**src/rtl/card_pkg.sv**
```systemverilog
// ---------------------------------------------------------------------------
// card_pkg
// Shared definitions for the memory-card game judge: card/face geometry, the
// "no card selected" index encoding, the judge FSM state type and small
// helpers for one-hot masks and deck face lookup.
// ---------------------------------------------------------------------------
package card_pkg;

  localparam logic [4:0] NO_CARD   = 5'd16;
  localparam int         NUM_CARDS = 16;
  localparam int         FACE_W    = 4;
  localparam logic [3:0] NUM_PAIRS = 4'd8;

  typedef enum logic [1:0] {
    ST_IDLE    = 2'd0,
    ST_COMPARE = 2'd1,
    ST_SHOW    = 2'd2,
    ST_WIN     = 2'd3
  } state_e;

  // One-hot mask for a card index; the "none" encoding maps to an empty mask.
  function automatic logic [NUM_CARDS-1:0] card_onehot(input logic [4:0] idx);
    logic [NUM_CARDS-1:0] oh;
    if (idx < NO_CARD) begin
      oh = 16'b1 << idx[3:0];
    end else begin
      oh = 16'b0;
    end
    return oh;
  endfunction

  // Face value of card idx, packed as deck[4*idx+3 : 4*idx].
  function automatic logic [FACE_W-1:0] face_of(input logic [NUM_CARDS*FACE_W-1:0] deck,
                                                input logic [3:0]                  idx);
    return deck[{idx, 2'b00} +: FACE_W];
  endfunction

endpackage

```
**src/rtl/card_match_judge_hold_timer.sv**
```systemverilog
// ---------------------------------------------------------------------------
// hold_timer
// Loadable down-counter for display delays. After load_i with value N the
// timer runs N+1 cycles (N, N-1, ..., 0) and raises done_o for exactly one
// cycle while it sits at 0, then goes idle until the next load.
//   clk_i      : clock, rising edge
//   rst_i      : synchronous active-high reset (timer idle, count 0)
//   load_i     : load load_val_i and start running
//   load_val_i : start value of the count-down
//   done_o     : one-cycle pulse in the last cycle of a run
// ---------------------------------------------------------------------------
module hold_timer #(
  parameter int unsigned CNT_W = 8
) (
  input  logic             clk_i,
  input  logic             rst_i,
  input  logic             load_i,
  input  logic [CNT_W-1:0] load_val_i,
  output logic             done_o
);

  localparam logic [CNT_W-1:0] CNT_ONE  = CNT_W'(1);
  localparam logic [CNT_W-1:0] CNT_ZERO = CNT_W'(0);

  logic [CNT_W-1:0] count_q;
  logic [CNT_W-1:0] count_d;
  logic             run_q;
  logic             run_d;

  // Next count: load wins, otherwise count down while running and stop at zero.
  always_comb begin
    count_d = count_q;
    run_d   = run_q;
    if (load_i) begin
      count_d = load_val_i;
      run_d   = 1'b1;
    end else if (run_q) begin
      if (count_q == CNT_ZERO) begin
        run_d = 1'b0;
      end else begin
        count_d = count_q - CNT_ONE;
      end
    end else begin
      count_d = count_q;
      run_d   = run_q;
    end
  end

  // Counter state registers.
  always_ff @(posedge clk_i) begin
    if (rst_i) begin
      count_q <= CNT_ZERO;
      run_q   <= 1'b0;
    end else begin
      count_q <= count_d;
      run_q   <= run_d;
    end
  end

  assign done_o = run_q & (count_q == CNT_ZERO);

endmodule

```
**src/rtl/card_match_judge.sv**
```systemverilog
// ---------------------------------------------------------------------------
// card_match_judge
// Judges each turn of the memory-card game. A rising edge of C2 latches the
// two chosen indices; one COMPARE cycle rejects illegal pairs or compares the
// two face values; the pair then stays face-up for HOLD_CYCLES cycles (SHOW)
// before it is either committed as matched or turned back down. Once all
// eight pairs are matched the judge parks in WIN until reset.
//   new_clk      : game clock, rising edge
//   rst          : synchronous active-high reset
//   choose_1/2   : chosen card indices (0-15, 16 = none)
//   C2           : "two cards chosen" flag, only its rising edge matters
//   deck         : face values, card i at deck[4i+3:4i]
//   revealed     : face-up mask for the display (includes matched cards)
//   matched      : permanently matched cards
//   pairs_found  : matched pair count 0-8
//   tries        : completed valid comparisons, saturating at 255
//   busy         : high in COMPARE and SHOW
//   result_valid : one-cycle pulse on entry to SHOW
//   result_match : outcome of the last comparison
//   invalid      : one-cycle pulse on a rejected pair
//   win          : sticky until reset
// All outputs are registered.
// ---------------------------------------------------------------------------
module card_match_judge
  import card_pkg::*;
#(
  parameter int unsigned HOLD_CYCLES = 25_000_000
) (
  input  logic        new_clk,
  input  logic        rst,
  input  logic [4:0]  choose_1,
  input  logic [4:0]  choose_2,
  input  logic        C2,
  input  logic [63:0] deck,
  output logic [15:0] revealed,
  output logic [15:0] matched,
  output logic [3:0]  pairs_found,
  output logic [7:0]  tries,
  output logic        busy,
  output logic        result_valid,
  output logic        result_match,
  output logic        invalid,
  output logic        win
);

  localparam int unsigned      HOLD_W    = $clog2(HOLD_CYCLES + 1);
  // SHOW runs load value + 1 cycles, so loading HOLD_CYCLES-1 gives HOLD_CYCLES.
  localparam logic [HOLD_W-1:0] HOLD_LOAD = HOLD_W'(HOLD_CYCLES - 1);

  state_e        state_q;
  state_e        state_d;
  logic          c2_q;
  logic          c2_rise_s;
  logic [4:0]    a_q;
  logic [4:0]    a_d;
  logic [4:0]    b_q;
  logic [4:0]    b_d;
  logic [15:0]   matched_q;
  logic [15:0]   matched_d;
  logic [15:0]   revealed_q;
  logic [15:0]   revealed_d;
  logic [3:0]    pairs_q;
  logic [3:0]    pairs_d;
  logic [7:0]    tries_q;
  logic [7:0]    tries_d;
  logic          busy_q;
  logic          busy_d;
  logic          result_valid_q;
  logic          result_valid_d;
  logic          result_match_q;
  logic          result_match_d;
  logic          invalid_q;
  logic          invalid_d;
  logic          win_q;
  logic          win_d;
  logic          reject_s;
  logic          eq_s;
  logic          timer_load_s;
  logic          timer_done_s;

  assign c2_rise_s = C2 & ~c2_q;

  // Out-of-range indices are tested first so the matched[] lookups never matter for them.
  assign reject_s = (a_q >= NO_CARD) | (b_q >= NO_CARD) | (a_q == b_q)
                  | matched_q[a_q[3:0]] | matched_q[b_q[3:0]];
  assign eq_s     = (face_of(deck, a_q[3:0]) == face_of(deck, b_q[3:0]));

  hold_timer #(
    .CNT_W(HOLD_W)
  ) u_hold_timer (
    .clk_i      (new_clk),
    .rst_i      (rst),
    .load_i     (timer_load_s),
    .load_val_i (HOLD_LOAD),
    .done_o     (timer_done_s)
  );

  // FSM state register.
  always_ff @(posedge new_clk) begin
    if (rst) begin
      state_q <= ST_IDLE;
    end else begin
      state_q <= state_d;
    end
  end

  // FSM next-state logic.
  always_comb begin
    state_d = state_q;
    case (state_q)
      ST_IDLE: begin
        if (c2_rise_s) begin
          state_d = ST_COMPARE;
        end else begin
          state_d = ST_IDLE;
        end
      end
      ST_COMPARE: begin
        if (reject_s) begin
          state_d = ST_IDLE;
        end else begin
          state_d = ST_SHOW;
        end
      end
      ST_SHOW: begin
        if (timer_done_s) begin
          if (result_match_q && (pairs_q == (NUM_PAIRS - 4'd1))) begin
            state_d = ST_WIN;
          end else begin
            state_d = ST_IDLE;
          end
        end else begin
          state_d = ST_SHOW;
        end
      end
      ST_WIN: begin
        state_d = ST_WIN;
      end
      default: begin
        state_d = ST_IDLE;
      end
    endcase
  end

  // FSM output logic: next values of the registered outputs and datapath.
  always_comb begin
    a_d            = a_q;
    b_d            = b_q;
    matched_d      = matched_q;
    pairs_d        = pairs_q;
    tries_d        = tries_q;
    result_match_d = result_match_q;
    result_valid_d = 1'b0;
    invalid_d      = 1'b0;
    timer_load_s   = 1'b0;
    revealed_d     = 16'h0000;

    case (state_q)
      ST_IDLE: begin
        if (c2_rise_s) begin
          a_d = choose_1;
          b_d = choose_2;
        end else begin
          a_d = a_q;
          b_d = b_q;
        end
      end
      ST_COMPARE: begin
        if (reject_s) begin
          invalid_d = 1'b1;
        end else begin
          if (tries_q != 8'd255) begin
            tries_d = tries_q + 8'd1;
          end else begin
            tries_d = tries_q;
          end
          result_valid_d = 1'b1;
          result_match_d = eq_s;
          timer_load_s   = 1'b1;
        end
      end
      ST_SHOW: begin
        // Commit only when the display time has elapsed; a reset before that drops the pair.
        if (timer_done_s && result_match_q) begin
          matched_d = matched_q | card_onehot(a_q) | card_onehot(b_q);
          pairs_d   = pairs_q + 4'd1;
        end else begin
          matched_d = matched_q;
          pairs_d   = pairs_q;
        end
      end
      ST_WIN: begin
        matched_d = matched_q;
      end
      default: begin
        matched_d = matched_q;
      end
    endcase

    // Display mask follows the state being entered so it lines up with the state.
    case (state_d)
      ST_IDLE:    revealed_d = matched_d | card_onehot(choose_1);
      ST_COMPARE: revealed_d = matched_d | card_onehot(a_d);
      ST_SHOW:    revealed_d = matched_d | card_onehot(a_d) | card_onehot(b_d);
      ST_WIN:     revealed_d = 16'hFFFF;
      default:    revealed_d = 16'h0000;
    endcase

    busy_d = (state_d == ST_COMPARE) || (state_d == ST_SHOW);
    win_d  = (state_d == ST_WIN);
  end

  // Datapath and output registers.
  always_ff @(posedge new_clk) begin
    if (rst) begin
      c2_q           <= 1'b0;
      a_q            <= NO_CARD;
      b_q            <= NO_CARD;
      matched_q      <= 16'h0000;
      revealed_q     <= 16'h0000;
      pairs_q        <= 4'd0;
      tries_q        <= 8'd0;
      busy_q         <= 1'b0;
      result_valid_q <= 1'b0;
      result_match_q <= 1'b0;
      invalid_q      <= 1'b0;
      win_q          <= 1'b0;
    end else begin
      c2_q           <= C2;
      a_q            <= a_d;
      b_q            <= b_d;
      matched_q      <= matched_d;
      revealed_q     <= revealed_d;
      pairs_q        <= pairs_d;
      tries_q        <= tries_d;
      busy_q         <= busy_d;
      result_valid_q <= result_valid_d;
      result_match_q <= result_match_d;
      invalid_q      <= invalid_d;
      win_q          <= win_d;
    end
  end

  assign revealed     = revealed_q;
  assign matched      = matched_q;
  assign pairs_found  = pairs_q;
  assign tries        = tries_q;
  assign busy         = busy_q;
  assign result_valid = result_valid_q;
  assign result_match = result_match_q;
  assign invalid      = invalid_q;
  assign win          = win_q;

endmodule

```
**config.mk**
```make
export PLATFORM = ihp-sg13g2
export DESIGN_NAME = card_match_judge
export DESIGN_NICKNAME = d
export VERILOG_FILES = /design/src/rtl/card_pkg.sv /design/src/rtl/card_match_judge_hold_timer.sv /design/src/rtl/card_match_judge.sv
export SDC_FILE = /design/constraint.sdc
export NUM_CORES = 1
export LEC_CHECK = 0
export ABC_AREA = 0
export BUFFER_PORTS_ARGS = -buffer_cell sg13g2_buf_1
export CORE_MARGIN = 22
export CORE_UTILIZATION = 41
export DETAILED_ROUTE_END_ITERATION = 6
export PLACE_DENSITY_LB_ADDON = 0.15
export SYNTH_ARGS = -nofsm -noshare
export SYNTH_HDL_FRONTEND = slang
export SYNTH_SLANG_ARGS = --single-unit
```
**constraint.sdc**
```tcl
create_clock -name new_clk -period 2 [get_ports new_clk]
set_input_delay 0.4 -clock new_clk [delete_from_list [all_inputs] [get_ports new_clk]]
set_output_delay 0.4 -clock new_clk [all_outputs]
set_load 0.02 [all_outputs]
```
==> reports/metrics.yaml <==
power_and_ir_drop:
  intPower_uw: 3849
  peakVddDrop_mv: 5.463
  comb_power_share_pct: 10.1
  clkPwrFrac_pct: 37.9
  switching_share_pct: 17.64
  power_density_mw_per_mm2: 340.6
  power_switching_uw: 824.7
  p_leak_uw: 0.8978
  seqPwrFrac_pct: 52.0
route:
  routed-wl-metal4_um: 891
  drc: 0
  antenna_left: 0
  wl_mm: 27.61
  num_vias: 5783
  dr.pass1.iters: 4
  wl_metal3_mm: 12.93
  drt-metal2-wl_mm: 13.75
  post_drt_wl_per_cell_um: 29.59
  vias_per_cell: 6.198
  drtIter0Drc: 347
synth:
  ys_types: 36
  synthesis.area_sq_mm: 0.01141
  synth_top_area_cell: "dfrbpq_1"
  synth.top_cell.area_share_pct: 37.79
  yosys.area_share.simple_pct: 25.81
  synth_xor_area_share_pct: 4.326
  ys_warn_count: 1
  synth_mux_area_share_pct: 16.51
  syn-instance-count: 681
  synth_seq_cells: 88
  synth_comb_area_leader: "simple AND/OR/NAND/NOR gates"
  synth_area_per_cell_sq_um: 16.75
  synth_area_leaders: "dfrbpq_1 (38%), mux4_1 (16%), nor2_1 (3.8%), a21oi_1 (3.7%), nand2_1 (3.4%)"
  synth-compound-area-share_pct: 9.158
  ys_seq_area_share_pct: 37.79
clock_network:
  cts_root_buf: "buf_8"
  cts_tree: "built"
  postCtsSetupBuffers: 0
  cts_buffer_depth: 2
  cts_sinks: 88
  numCtsBuffers: 17
  clk_latency_ps: 310
  htree_num_levels: 4
  path_clk_slew_ps: 30
global_routing:
  antenna_found_initial: 0
  grt_pass1_vias: 6061
  grt_use_total_pct: 8.346
  grt_pass1_wl_mm: 42.18
  overflow: 0
  grt_max_degree: 17
timing:
  timing_hold_violations_final: 0
  post-route-period-util_pct: 93.45
  drv_fanout: 1
  layout_setup_ws_ps: 131.1
  final-setup-viol-count: 0
  slew_viol_final: 0
  finalCriticalPeriod_ps: 1869
  rsz0062_at_grt: "false"
  finClkSkew_ps: 20.05
  final.setup.tns_ps: 0
  tightest_slew_ps: 447.2
  clock.fmax_mhz: 535.1
  slew_headroom_pct: 82.16
worst_hold_path:
  whs_path_depth: 3
  hold_path_end: "c2_q"
  hp-class: "input port to register"
  hold_path_startpoint: "C2"
placement:
  place_congestion: 0.6055
  place_hpwl_mm: 23.06
  dp_slack_ps: 2.875
  port-buffer-count: 125
die:
  nWellTaps: 0
  start_util_pct: 42.14
  core_sq_mm: 0.02707
  dieArea_sq_mm: 0.04444
  die_w_um: 210.8
  ioPinCount: 126
  fp.dieH_um: 210.8
  rows: 43
run_status:
  violations: "fanout limit"
  outcome: "complete, but fails checks"
critical_path:
  startpoint_type: "register"
  crit_fanout: 8
  r2r_cells: 8
  arrival_ps: 2060
  crit_path_start: "a_q[0]"
  worstSetupPathType: "register to register"
  required_ps: 2190
  rrSetupSlack_ps: 130
  r2r_end: "revealed[5]"
  worstSetupEndpointType: "register"
  reg2reg_from: "a_q[0]"
cells_and_area:
  n_antenna_cell: 0
  mostFrequentLayoutCells: "buf_1 (185), dfrbpq_1 (88), tiehi (88)"
  syn_to_final_growth_pct: 20.31
  nNetsFinal: 1004
  layout_commonest_cell: "buf_1"
  drive_above_1_share_pct: 4.609
  final_core_util_pct: 50.70
flow_run:
  maxCapViolCount: 0
[how the worst max path moves through the flow]
stage,endpoint,cells past startpoint
after CTS,tries[6],8
after detailed placement,result_match,8
after floorplan,tries[3],9
after global routing,revealed[1],9
after global placement,result_match,8
final,revealed[5],8
[registers in the layout, indices dropped and copies added, names as in the netlist, 2 cells and up]
name / count
revealed: 16
b_q: 5
matched: 16
tries: 8
state_q: 2
a_q: 5
pairs_found: 4
u_hold_timer.count_q: 25
[synthesized netlist by cell type]
cell,n
nor4_1,8
or4_1,4
nor3_1,27
nor2b_1,26
nor2_2,2
a21oi_1,46
nand2_1,53
nand2b_1,10
mux2_1,3
nand3b_1,15
buf_2,15
or2_1,12
a21oi_2,1
tiehi,1
mux4_1,48
buf_4,5
and2_1,19
nor2_1,59
o21ai_1,31
nand4_1,26
nand3_1,32
xnor2_1,20
and3_1,2
buf_16,1
nor3_2,4
dfrbpq_1,88
and4_1,4
a21o_1,21
nor4_2,4
nand2_2,1
inv_1,28
xor2_1,14
a22oi_1,6
or3_1,8
buf_1,34
buf_8,3
[critical path, cell delays in order, from the launching register on]
cell	delay, ps
dfrbpq_1	330
mux4_1	300
mux4_1	220
nor4_2	160
and2_1	160
a22oi_1	220
buf_2	170
nor3_1	110
or3_1	100
[layout make-up]
cell class,instances,area [sq um]
Inverter,28,152.4
Sequential cell,88,4311
Multi-Input combinational cell,506,6370
Timing Repair Buffer,198,1461
Tie cell,88,638.7
Fill cell,1577,13350
Clock buffer,17,749.3
Clock inverter,8,43.55
[per-layer routing]
layer	track usage (%)	part of all wire [%]	vias up
Metal5	0	0.14	-
Metal4	0.1596	3.2	6
Metal3	14.02	47	178
Metal2	19.84	50	2634
Metal1	-	-	2965
[power by group through the flow]
| stage | logic, uW | registers, uW | clock network, uW |
|---|---|---|---|
| after CTS | 465 | 2430 | 1810 |
| final | 472 | 2430 | 1770 |
| after floorplan | 354 | 2440 | 0 |
| after global routing | 511 | 2430 | 1880 |
| after global placement | 455 | 2450 | 0 |
| after detailed placement | 464 | 2450 | 0 |
[cell families (layout without fill, tap and decap cells)]
logic type / after synthesis / in the layout
AOI/OAI and AO/OA: 105 / 105
and+or+nand+nor: 316 / 316
xor gates and xnor gates: 34 / 34
other: 1 / 88
DFF: 88 / 88
muxes: 51 / 51
buffers and inverters: 86 / 251
[metrics by stage]
stage,total power [uW],instances,hold slack [ps],instance area [sq um]
6_report,4675,933,286.8,13730
5_1_grt,4823,933,281.4,13730
4_1_cts,4708,933,258.9,13720
3_5_place_dp,2916,908,308.3,12920
3_3_place_gp,2906,908,284.2,12920
2_1_floorplan,2792,768,285.4,12040
[repair_timing]
item | 4_1_cts | 5_1_grt
hold buffers | 0 | 0
resized for setup | 1 | 3
setup endpoints to repair | 1 | 4
(Power assumes the default switching activity.)
